[src/rtl/fifo_read_stream.sv]
// fifo_read_stream: drains a fixed-latency FIFO read port into a valid/ready stream.
// Define OUT_LAST_EN to add out_last, asserted on every PACKET_LEN-th beat.
module fifo_read_stream #(
    parameter int DATA_WIDTH   = 8,
    parameter int READ_LATENCY = 1,
    parameter int PACKET_LEN   = 16
) (
    input  logic                  clk,
    input  logic                  reset,
    input  logic                  fifo_empty,
    output logic                  fifo_read,
    input  logic [DATA_WIDTH-1:0] fifo_read_data,
    output logic                  out_valid,
    input  logic                  out_ready,
    output logic [DATA_WIDTH-1:0] out_data
`ifdef OUT_LAST_EN
    ,
    output logic                  out_last
`endif
);
    localparam int BUF_DEPTH = READ_LATENCY + 2;
    localparam int OW = $clog2(BUF_DEPTH + 1);
    localparam int PW = $clog2(BUF_DEPTH);
    localparam logic [OW-1:0] O_ONE = OW'(1);
    localparam logic [OW:0] O_DEPTH = (OW + 1)'(BUF_DEPTH);
    localparam logic [PW-1:0] P_ONE = PW'(1);
    localparam logic [PW-1:0] P_LAST = PW'(BUF_DEPTH - 1);

    if (READ_LATENCY < 1 || PACKET_LEN < 1) begin : g_param_check
        $error("fifo_read_stream: READ_LATENCY and PACKET_LEN must be at least 1");
    end

    logic [DATA_WIDTH-1:0]   r_buf [BUF_DEPTH];
    logic [PW-1:0]           r_wr;
    logic [PW-1:0]           r_rd;
    logic [OW-1:0]           r_occ;
    logic [OW-1:0]           r_infl;
    logic [READ_LATENCY-1:0] r_track;
    logic                    w_cap;
    logic                    w_fire;

    assign w_cap = r_track[READ_LATENCY-1];
    assign w_fire = out_valid && out_ready;
    // Reads are throttled so every word in flight is guaranteed a free slot on arrival.
    assign fifo_read = !reset && !fifo_empty && ({1'b0, r_infl} + {1'b0, r_occ} < O_DEPTH);
    assign out_valid = r_occ != '0;
    assign out_data = r_buf[r_rd];

    always_ff @(posedge clk) begin
        if (reset) begin
            r_wr <= '0;
            r_rd <= '0;
            r_occ <= '0;
            r_infl <= '0;
            r_track <= '0;
            for (int i = 0; i < BUF_DEPTH; i++) r_buf[i] <= '0;
        end else begin
            r_track <= READ_LATENCY'({r_track, fifo_read});
            r_infl <= fifo_read == w_cap ? r_infl : (fifo_read ? r_infl + O_ONE : r_infl - O_ONE);
            r_occ <= w_cap == w_fire ? r_occ : (w_cap ? r_occ + O_ONE : r_occ - O_ONE);
            if (w_cap) begin
                r_buf[r_wr] <= fifo_read_data;
                r_wr <= r_wr == P_LAST ? '0 : r_wr + P_ONE;
            end
            if (w_fire) r_rd <= r_rd == P_LAST ? '0 : r_rd + P_ONE;
        end
    end

`ifdef OUT_LAST_EN
    localparam int CW = $clog2(PACKET_LEN + 1);
    localparam logic [CW-1:0] C_LAST = CW'(PACKET_LEN - 1);
    localparam logic [CW-1:0] C_ONE = CW'(1);

    logic [CW-1:0] r_cnt;

    assign out_last = out_valid && r_cnt == C_LAST;

    always_ff @(posedge clk) begin
        if (reset) r_cnt <= '0;
        else if (w_fire) r_cnt <= r_cnt == C_LAST ? '0 : r_cnt + C_ONE;
    end
`endif
endmodule

[config.mk]
export PLATFORM = ihp-sg13g2
export DESIGN_NAME = fifo_read_stream
export DESIGN_NICKNAME = d
export VERILOG_FILES = /design/src/rtl/fifo_read_stream.sv
export SDC_FILE = /design/constraint.sdc
export NUM_CORES = 1
export LEC_CHECK = 0
export BUFFER_PORTS_ARGS = -buffer_cell sg13g2_buf_2
export CAP_MARGIN = 10
export CORE_MARGIN = 20
export CORE_UTILIZATION = 62
export DETAILED_ROUTE_END_ITERATION = 6
export PLACE_DENSITY_LB_ADDON = 0.05
export RECOVER_POWER = 100
export SLEW_MARGIN = 10
export SYNTH_ARGS = -nofsm -noshare
export SYNTH_HDL_FRONTEND = slang
export SYNTH_SLANG_ARGS = --single-unit
[constraint.sdc]
create_clock -name clk -period 2 [get_ports clk]
set_input_delay 0.4 -clock clk [delete_from_list [all_inputs] [get_ports clk]]
set_output_delay 0.4 -clock clk [all_outputs]
set_load 0.01 [all_outputs]
# Yosys cells after proc, flatten, opt, wreduce, memory -nomap -nowiden
# Memory sizes are Yosys's and may differ from the RTL's. A register that Yosys moved wholly into a read port is not among the register bits.
# Cells that the tools add are included.
# totals
wordCells	39
register_bits	9
output_inout_bits	10
ram_bits	24
in_bits	12
n_memories	1
# memory_table
name	words	word_bits	rd	rd_clocked_by_memory_dff	write_ports	line_no	text
r_buf	3	8	1	1	3	33	logic [DATA_WIDTH-1:0] r_buf [BUF_DEPTH];
# classes
add_sub_neg	7
eq_ne	4
n_lt_le_gt_ge	1
n_reduce_logical	7
muxes	14
# ops
op	n
two-way mux 2 bit	7
adder 2 x 1 -> 2 bit (second input constant)	4
two-way mux 8 bit	1
OR reduction 8 bit	1
two-way mux 1 bit	6
equality test 2 bit (second input constant)	2
subtractor 2 x 1 -> 2 bit (second input constant)	2
adder 2 x 2 -> 3 bit	1
logical AND 1 bit	3
less-than comparator 3 x 2 -> 1 bit (second input constant)	1
equality test 1 bit	2
zero test 1 bit	2
nonzero test 2 bit	1

# Longest topological paths before layout
# Gate-level depths: netlist (run 1).
# logic_depth
depth_word	5
ltp_mapped	5
ltp_nobuf	4

# Least setup slack after synthesis (run 1)
# Ideal clock, no wire load.
# synth_path
path_type	input -> output
from	input reset
to	output fifo_read
required_ns	1.600
arrival_time_ns	0.724
cell_stages	3
slack_ns	0.876
path_cell_list	buf_8 -> nor2_1 -> nor2b_1
# synth_via
elab_chain_len	3
# synth_rtl
element	line_no	text
from (decl)	9	input logic reset,
zero test 1 bit	45	assign fifo_read = !reset && !fifo_empty && ({1'b0, r_infl} + {1'b0, r_occ} < O_DEPTH);
logical AND 1 bit (2 in series)	45	
to (decl)	11	output logic fifo_read,
# No other way between the ends.

==> reports/results.tsv, run 1 <==
stage	metric	value	unit
die	# rows	20	
detailed_routing	Via-to-Cell Ratio	5.44	
logic_synthesis	Yosys reg bits	43	
cells_and_area	ANT cells	0	
cts	post_cts resized	0	
die	Tapcells	0	
global_routing	largest net degree at the start of global routing	9	
logic_synthesis	largest cells by area after synthesis	dfrbpq_1 55%, mux2_1 16%, mux4_1 8.0%	
die	initial core utilization	0.644	
setup_path	type of the worst setup path	reg2out	
logic_synthesis	Mapped Area	3810	um^2
cts	clk root buf	buf_4	
global_routing	grt total ovfl	0	
run_status	status	completed	
sta	worst-case clock skew	0.00588	ns
power_and_ir_drop	VDD IR max	4.73	mV
die	Die Wd	118	um
logic_synthesis	post-synthesis average cell area	22.3	um^2
sta	Hold WS	0.319	ns
detailed_routing	1st-iter DRT viols	58	
logic_synthesis	Synth Warn #	1	
die	CORE AREA	5910	um^2
sta	min Tclk post-route	1.51	ns
global_routing	first-pass GRT wire length	9170	um
sta	Max-slew headroom	0.777	
global_routing	initial antenna violation count	0	
cells_and_area	fraction of layout cells with a size suffix above 1	0.0813	
cts	Worst-path clk slew	0.04	ns
power_and_ir_drop	static leakage	118	nW
placed_design	DP Area	4260	um^2
placed_design	placed insts	232	
logic_synthesis	synthesized instance count	171	
cts	Post-CTS Hold Buffers	0	
sta	endpoints failing hold	0	
detailed_routing	Metal2 Wirelength	3410	um
cts	Sink Count	43	
hold_path	worst hold path class	reg2reg	
flow_run	maximum capacitance violations	0	
global_routing	vias in the first global route	1431	
cts	CTS tree	built	
detailed_routing	drt wl/cell	23.3	um
detailed_routing	Vias	1338	
logic_synthesis	sequential share of the synthesized area	0.553	
sta	Pins Over Slew Limit	0	
detailed_routing	DRT Wirelength	5730	um
logic_synthesis	Synth top cells by count	43 x dfrbpq_1, 33 x mux2_1, 28 x nor2b_1	
cts	setup bufs post-CTS	0	
logic_synthesis	commonest register cell after synthesis	dfrbpq_1	
sta	Setup violations, final	0	
placed_design	RePlAce Congestion	0.481	
sta	setup_tns	0	ns
cells_and_area	post-layout util	0.741	
die	Die Y	118	um
die	Die ar.	14000	um^2
hold_path	hold wc startpoint	r_buf[3][5]	
logic_synthesis	top-count cell post-synth	dfrbpq_1	
detailed_routing	Metal4 Routed Length	66	um
sta	Worst Tran Pin Value	0.559	ns
cells_and_area	Area Overhead vs Synth	15.0	%
sta	highest clock rate	661	MHz
logic_synthesis	Netlist cell types	24	
setup_path	CP Capture Type	output port	
setup_path	r2r worst-path depth	4	
detailed_routing	DRT antenna net count	0	
setup_path	worst-path cell chain	mux4_1 > buf_1	
die	I/O Pins	22	
logic_synthesis	most area-hungry cell type in the Yosys netlist	dfrbpq_1	
sta	max-fanout violation count	0	
setup_path	CP arrival	1.11	ns
setup_path	Reg2Reg Capture Point	r_buf[2][1]	
logic_synthesis	area share of the largest cell type after synthesis	0.553	
setup_path	CP max stage delay	0.46	ns
sta	period utilization	0.757	
setup_path	Startpoint Class	register	
hold_path	Hold EP	r_buf[3][5]	
hold_path	Hold Path Depth	1	
detailed_routing	DRT Pass-1 Iters	4	
cts	total CTS buffers	9	
placed_design	Post-DP HPWL	4410	um
detailed_routing	Metal3 Wirelength	2250	um
global_routing	GRT Util Overall	0.0599	
setup_path	FF-to-FF Start	r_track	
placed_design	Buffers on Ports	21	
setup_path	required time of the worst setup path	1.60	ns
setup_path	Critical Path Fanout Max	8	
power_and_ir_drop	power per cell area	391	nW/um^2
detailed_routing	Post-route DRC	0	
cells_and_area	Final Instance Area	4390	um^2
cells_and_area	Finished Layout Cells	246	
cts	CTS max path bufs	2	
cells_and_area	fin nets	255	
setup_path	internal reg-to-reg setup slack	0.64	ns
cts	Max H-tree Level	3	
sta	setup repair after global routing missed its margin	no	
setup_path	slowest stage cell, crit path	dfrbpq_1	
cts	Clk Latency, worst-skew pair	0.22	ns
-- layer usage --
metal,GRT usage,vias up,part of all wire
Metal1,-,735,-
Metal4,0,0,0.012
Metal3,0.0847,14,0.39
Metal2,0.165,589,0.60
Metal5,0,-,0
-- how the worst max path moves through the flow --
stage | startpoint | to | slack, ns | cells after the start
finish | register | out_data[7] | 0.49 | 2
CTS | register | out_data[7] | 0.48 | 2
detailed placement | reset | r_buf[2][1] | 0.70 | 6
global route | register | out_data[7] | 0.44 | 2
floorplan | reset | fifo_read | 0.88 | 3
global placement | reset | r_buf[1][2] | 0.73 | 6
-- power by group --
part,internal (W),total [W],switching [W]
Combinational,0.0000700,0.000127,0.0000573
Sequential,0.00121,0.00123,0.0000220
Clock,0.000173,0.000359,0.000186
Total,0.00145,0.00172,0.000266
-- flip-flops by register name, indices dropped and copies added (netlist names), named ones only --
name / flops
r_buf: 32
r_occ: 2
r_track: 1
r_infl: 2
r_wr: 2
r_rd: 2
-- layout by cell type (no fill, tap or decap), drive strengths merged, types with 5 or more instances in the layout --
cell type / n
dfrbpq: 43
tiehi: 43
buf: 38
mux2: 33
nor2b: 29
nor2: 11
a21oi: 8
mux4: 8
inv: 8
nor3: 6
nand2b: 5
nand2: 5
-- cells by family (layout without fill, tap and decap cells) --
family / after synthesis / in the layout / synth area share
simple gates: 61 / 61 / 0.145
compound gates: 10 / 10 / 0.0238
flops: 43 / 43 / 0.553
mux: 41 / 41 / 0.237
buf+inv: 13 / 46 / 0.0324
other cells: 1 / 43 / 0.00190
xor+xnor: 2 / 2 / 0.00762
-- layout make-up --
class	count	area (um^2)
inverter	3	16.3
fill	252	1530
clock buffer	9	131
tie	43	312
multi-input combinational	114	1560
clock inverter	5	27.2
sequential	43	2110
timing repair buffer	29	229
-- stage by stage --
stage	power (W)	setup WS (ns)
after floorplan	0.00133	0.876
after global placement	0.00137	0.726
after detailed placement	0.00137	0.705
after CTS	0.00173	0.478
after global routing	0.00177	0.441
final	0.00172	0.487
-- critical path, delay by kind of cell, from the launching register on --
kind                   cells  cell delay (ns)
DFF                        1             0.46
buffers and inverters      1             0.10
muxes                      1             0.34
Power figures use the tool's default switching activity.
==> run 2: changes to the inputs <==
--- a/config.mk
+++ b/config.mk
@@ -8,7 +8,7 @@
 export BUFFER_PORTS_ARGS = -buffer_cell sg13g2_buf_2
 export CAP_MARGIN = 10
 export CORE_MARGIN = 20
-export CORE_UTILIZATION = 62
+export CORE_UTILIZATION = 58
 export DETAILED_ROUTE_END_ITERATION = 6
 export PLACE_DENSITY_LB_ADDON = 0.05
 export RECOVER_POWER = 100
==> constraint.sdc (replaced) <==
create_clock -name clk -period 1.45 [get_ports clk]
set_input_delay 0.29 -clock clk [delete_from_list [all_inputs] [get_ports clk]]
set_output_delay 0.29 -clock clk [all_outputs]
set_load 0.01 [all_outputs]
==> run 2 against run 1 <==
Against the previous run:
- wire length rose by 0.23%
- non-clock buffer count rose by 1
- worst setup slack got worse by 0.31 ns
- via count rose by 3.3%
- sequential cell count did not move
- sequential share of layout area fell by 0.34 points
- worst hold slack got worse by 0.085 ns
- design area rose by 0.70%
- power rose by 38%
- critical path type unchanged
- critical endpoint is now out_data[2]
- highest routed layer unchanged
==> reports/results.tsv, run 2 (synthesis gave the netlist of run 1 again) <==
stage	metric	value	unit	change
cts	setup bufs post-CTS	0		unchanged
detailed_routing	Metal3 Wirelength	2370	um	+5.1%
sta	highest clock rate	784	MHz	
setup_path	CP arrival	0.99	ns	-0.12 ns
sta	min Tclk post-route	1.28	ns	
detailed_routing	drt wl/cell	23.3	um	-0.18%
die	Die Wd	121	um	+2.2%
setup_path	Startpoint Class	register		
setup_path	type of the worst setup path	reg2out		
detailed_routing	DRT Wirelength	5750	um	+0.23%
sta	Pins Over Slew Limit	0		unchanged
setup_path	required time of the worst setup path	1.16	ns	-0.44 ns
detailed_routing	Post-route DRC	0		unchanged
placed_design	Buffers on Ports	21		unchanged
global_routing	initial antenna violation count	0		unchanged
setup_path	Critical Path Fanout Max	5		-3
cts	post_cts resized	0		unchanged
detailed_routing	Vias	1382		+3.3%
die	initial core utilization	0.625		-0.0192
placed_design	Post-DP HPWL	4370	um	-0.99%
cts	total CTS buffers	9		unchanged
detailed_routing	Metal4 Routed Length	163	um	+150%
cells_and_area	fin nets	256		+0.39%
die	Die Y	121	um	+2.2%
cells_and_area	fraction of layout cells with a size suffix above 1	0.0972		+0.0159
sta	Worst Tran Pin Value	0.369	ns	-0.189 ns
global_routing	grt total ovfl	0		unchanged
placed_design	RePlAce Congestion	0.484		+0.71%
cells_and_area	commonest non-fill, non-tap cells in the layout	43 x dfrbpq_1, 43 x tiehi, 33 x mux2_1		
sta	Hold WS	0.235	ns	-0.0846 ns
detailed_routing	1st-iter DRT viols	53		-8.6%
power_and_ir_drop	static leakage	128	nW	+8.6%
die	# rows	20		unchanged
cells_and_area	Area Overhead vs Synth	15.8	%	
placed_design	Setup WS pre-CTS	0.300	ns	-0.405 ns
setup_path	CP Capture Type	output port		
flow_run	maximum capacitance violations	0		unchanged
die	CORE AREA	6100	um^2	+3.1%
sta	endpoints failing hold	0		unchanged
cts	Worst-path clk slew	0.04	ns	about the same
detailed_routing	Metal2 Wirelength	3210	um	-5.9%
die	I/O Pins	22		unchanged
sta	max-fanout violation count	0		unchanged
die	Die ar.	14700	um^2	+4.5%
cells_and_area	ANT cells	0		unchanged
power_and_ir_drop	VDD IR max	4.83	mV	+2.2%
cts	CTS max path bufs	2		unchanged
die	Tapcells	0		unchanged
cts	Sink Count	43		unchanged
power_and_ir_drop	power per cell area	537	nW/um^2	+37%
cells_and_area	FILL cells	266		+5.6%
cells_and_area	Most flops, register	r_buf		
sta	Setup violations, final	0		unchanged
cts	CTS tree	built		
sta	period utilization	0.880		
sta	setup repair after global routing missed its margin	no		
detailed_routing	DRT antenna net count	0		unchanged
global_routing	first-pass GRT wire length	9320	um	+1.6%
run_status	status	completed		
cells_and_area	max FFs per register	32		unchanged
sta	worst-case clock skew	0.00359	ns	-0.00229 ns
cts	clk root buf	buf_4		
cts	Post-CTS Hold Buffers	0		unchanged
detailed_routing	Via-to-Cell Ratio	5.60		+2.9%
sta	final worst slack	0.174	ns	-0.313 ns
global_routing	largest net degree at the start of global routing	9		unchanged
sta	setup_tns	0	ns	unchanged
detailed_routing	DRT Pass-1 Iters	4		unchanged
global_routing	GRT Util Overall	0.0587		-0.00120
hold_path	worst hold path class	in2reg		
global_routing	vias in the first global route	1461		+2.1%
sta	Max-slew headroom	0.853		+0.0755
cts	Max H-tree Level	3		unchanged
cts	Clk Latency, worst-skew pair	0.22	ns	about the same
-- run 2: cell types whose count changed in the layout (fill, tap and decap cells not counted), sizes merged --
cell	change
buf	+1
-- run 2: report_power, final --
group,switching [W],internal [W]
Combinational,0.0000818,0.0000987
Clock,0.000263,0.000238
Sequential,0.0000269,0.00166
Total,0.000371,0.00200
-- run 2: area by class of cell --
class                           count  area, um^2  share of cell area
Inverter                            3        16.3             0.00370
Clock buffer                        9         131              0.0296
Clock inverter                      5        27.2             0.00616
Timing Repair Buffer               30         256              0.0579
Tie cell                           43         312              0.0707
Multi-Input combinational cell    114        1570               0.355
Sequential cell                    43        2110               0.477
-- run 2: path summary, 6_finish.rpt --
kind            start     endpoint  slack, ns  cells after the start
max          register  out_data[2]       0.17                      3
min             reset     r_occ[1]       0.23                      2
max reg2reg   r_track  r_buf[0][5]       0.33                      3
min reg2reg   r_rd[0]      r_rd[0]       0.33                      2
-- run 2: per-stage QoR --
| stage | std cells | power, W | util | instance area [um^2] |
|---|---|---|---|---|
| after floorplan | 213 | 0.00184 | - | 4120 |
| after global placement | 233 | 0.00189 | 0.702 | 4280 |
| after detailed placement | 233 | 0.00190 | 0.702 | 4280 |
| after CTS | 247 | 0.00239 | 0.728 | 4440 |
| after global routing | 247 | 0.00246 | 0.724 | 4420 |
| final | 247 | 0.00237 | 0.724 | 4420 |
-- run 2: metal layers --
metal   part of all wire  track usage
Metal3              0.41       0.0837
Metal2              0.56        0.161
Metal4             0.028            0
Metal5                 0            0
-- run 2: critical path, stage by stage (launching register included) --
cell	delay, ns
dfrbpq_1	0.30
buf_8	0.15
mux4_1	0.22
buf_1	0.09
==> run 3: changes to the inputs <==
--- a/config.mk
+++ b/config.mk
@@ -8,7 +8,8 @@
 export BUFFER_PORTS_ARGS = -buffer_cell sg13g2_buf_2
 export CAP_MARGIN = 10
 export CORE_MARGIN = 20
-export CORE_UTILIZATION = 58
+export CORE_UTILIZATION = 62
+export CTS_CLUSTER_DIAMETER = 60
 export DETAILED_ROUTE_END_ITERATION = 6
 export PLACE_DENSITY_LB_ADDON = 0.05
 export RECOVER_POWER = 100
@@ -16,3 +17,4 @@
 export SYNTH_ARGS = -nofsm -noshare
 export SYNTH_HDL_FRONTEND = slang
 export SYNTH_SLANG_ARGS = --single-unit
+export TNS_END_PERCENT = 10
==> constraint.sdc (replaced) <==
create_clock -name clk -period 1.5 [get_ports clk]
set_input_delay 0.3 -clock clk [delete_from_list [all_inputs] [get_ports clk]]
set_output_delay 0.3 -clock clk [all_outputs]
set_load 0.01 [all_outputs]
==> run 3 against run 2 <==
Against the previous run:
- sequential cell count did not move
- design area fell by 0.37%
- clock-buffer cell count did not move
- global-route usage rose by 0.24 points
- sequential share of layout area rose by 0.18 points
- wire length barely moved
- utilization rose by 1.9 points
- clock power fell by 2%
- combinational power fell by 4%
- largest power group unchanged
- via count fell by 0.94%
==> reports/results.tsv, run 3 (synthesis gave the netlist of run 1 again) <==
stage	metric	value	unit	change
run_status	status	completed		
placed_design	Buffers on Ports	21		unchanged
setup_path	Critical Path Fanout Max	7		+2
setup_path	r2r worst-path depth	3		unchanged
sta	worst-case clock skew	0.00241	ns	-0.00118 ns
cts	total CTS buffers	9		unchanged
global_routing	largest net degree at the start of global routing	9		unchanged
cts	Sink Count	43		unchanged
cells_and_area	Area Overhead vs Synth	15.4	%	
global_routing	grt total ovfl	0		unchanged
detailed_routing	DRT antenna net count	0		unchanged
setup_path	CP Capture Type	output port		
cells_and_area	FILL cells	262		-1.5%
cells_and_area	total area of sequential cells	2110	um^2	unchanged
die	Die Y	118	um	-2.2%
die	Tapcells	0		unchanged
sta	Hold WS	0.280	ns	+0.0454 ns
detailed_routing	Metal2 Wirelength	3160	um	-1.6%
detailed_routing	DRT Pass-1 Iters	4		unchanged
power_and_ir_drop	power per cell area	522	nW/um^2	-2.9%
die	Die ar.	14000	um^2	-4.3%
die	CORE AREA	5910	um^2	-3.0%
sta	setup_tns	0	ns	unchanged
cts	CTS max path bufs	2		unchanged
cells_and_area	fraction of layout cells with a size suffix above 1	0.0931		-0.00405
sta	Pins Over Slew Limit	0		unchanged
cts	Clk Latency, worst-skew pair	0.23	ns	about the same
hold_path	worst hold path class	in2reg		
detailed_routing	Metal4 Routed Length	170	um	+4.3%
power_and_ir_drop	VDD IR max	2.34	mV	-52%
global_routing	GRT Util Overall	0.0610		+0.00237
detailed_routing	Post-route DRC	0		unchanged
global_routing	first-pass GRT wire length	9270	um	-0.54%
sta	Worst Tran Pin Value	0.384	ns	+0.0153 ns
sta	Max-slew headroom	0.847		-0.00612
cts	CTS tree	built		
power_and_ir_drop	Final Power	0.00230	W	-3.2%
cts	clk root buf	buf_4		
detailed_routing	Vias	1369		-0.94%
setup_path	required time of the worst setup path	1.20	ns	+0.04 ns
cells_and_area	Multi-input gate area	1570	um^2	unchanged
cells_and_area	post-layout util	0.744		+0.0195
detailed_routing	Via-to-Cell Ratio	5.54		-0.94%
cells_and_area	ANT cells	0		unchanged
flow_run	maximum capacitance violations	0		unchanged
cells_and_area	commonest non-fill, non-tap cells in the layout	43 x dfrbpq_1, 43 x tiehi, 33 x mux2_1		
cells_and_area	Most flops, register	r_buf		
cts	post_cts resized	0		unchanged
placed_design	Post-DP HPWL	4340	um	-0.66%
setup_path	CP max stage delay	0.27	ns	-0.03 ns
die	initial core utilization	0.644		+0.0192
sta	min Tclk post-route	1.31	ns	
sta	Setup violations, final	0		unchanged
power_and_ir_drop	static leakage	114	nW	-10%
sta	endpoints failing hold	0		unchanged
placed_design	RePlAce Congestion	0.481		-0.68%
sta	setup repair after global routing missed its margin	no		
detailed_routing	DRT Wirelength	5750	um	about the same
die	Die Wd	118	um	-2.2%
cts	Max H-tree Level	3		unchanged
cells_and_area	fin nets	256		unchanged
detailed_routing	1st-iter DRT viols	59		+11%
sta	period utilization	0.870		
detailed_routing	Metal3 Wirelength	2420	um	+2.0%
cts	setup bufs post-CTS	0		unchanged
cts	Post-CTS Hold Buffers	0		unchanged
setup_path	Startpoint Class	register		
setup_path	type of the worst setup path	reg2out		
setup_path	slowest stage cell, crit path	mux4_1		
die	# rows	20		unchanged
sta	final worst slack	0.195	ns	+0.0209 ns
cts	Worst-path clk slew	0.04	ns	about the same
sta	max-fanout violation count	0		unchanged
global_routing	initial antenna violation count	0		unchanged
setup_path	CP arrival	1.01	ns	+0.02 ns
placed_design	Setup WS pre-CTS	0.320	ns	+0.0199 ns
global_routing	vias in the first global route	1455		-0.41%
detailed_routing	drt wl/cell	23.3	um	about the same
setup_path	worst-path cell chain	buf_2 > mux4_1 > buf_1		
hold_path	Hold Path Depth	2		unchanged
cells_and_area	max FFs per register	32		unchanged
die	I/O Pins	22		unchanged
sta	highest clock rate	766	MHz	
[run 3: cell types whose count changed in the layout (fill, tap and decap cells not counted)]
cell,delta
buf_1,+1
buf_8,-1
[run 3: critical path, delay by kind of cell, from the launching register on]
family                 cells  cell delay [ns]
flip-flops                 1             0.20
multiplexers               1             0.27
buffers and inverters      2             0.30
[run 3: per-stage QoR]
stage / std cells / area, um^2
2_1_floorplan: 213 / 4120
4_1_cts: 247 / 4430
5_1_grt: 247 / 4400
3_3_place_gp: 233 / 4270
6_report: 247 / 4400
3_5_place_dp: 233 / 4270
[run 3: path summary, 6_finish.rpt]
kind                          start          end  slack [ns]
setup / recovery           register  out_data[7]        0.19
hold / removal    fifo_read_data[3]  r_buf[0][3]        0.28
setup reg to reg            r_track  r_buf[0][1]        0.36
hold reg to reg         r_buf[3][5]  r_buf[3][5]        0.33
[run 3: layout make-up]
class | count | area share
inverter | 3 | 0.00371
clock inverter | 5 | 0.00619
tie | 43 | 0.0709
sequential | 43 | 0.479
multi-input combinational | 114 | 0.356
timing repair buffer | 30 | 0.0544
clock buffer | 9 | 0.0297
[run 3: power by group]
group / switching, W / internal (W) / total [W]
Clock: 0.000259 / 0.000230 / 0.000490
Sequential: 0.0000245 / 0.00161 / 0.00163
Combinational: 0.0000793 / 0.0000935 / 0.000173
[run 3: metal layers]
metal	up-vias	track usage	share of wire
Metal1	742	-	-
Metal2	589	0.165	0.55
Metal3	38	0.0880	0.42
Metal4	0	0.00171	0.030
Metal5	-	0	0
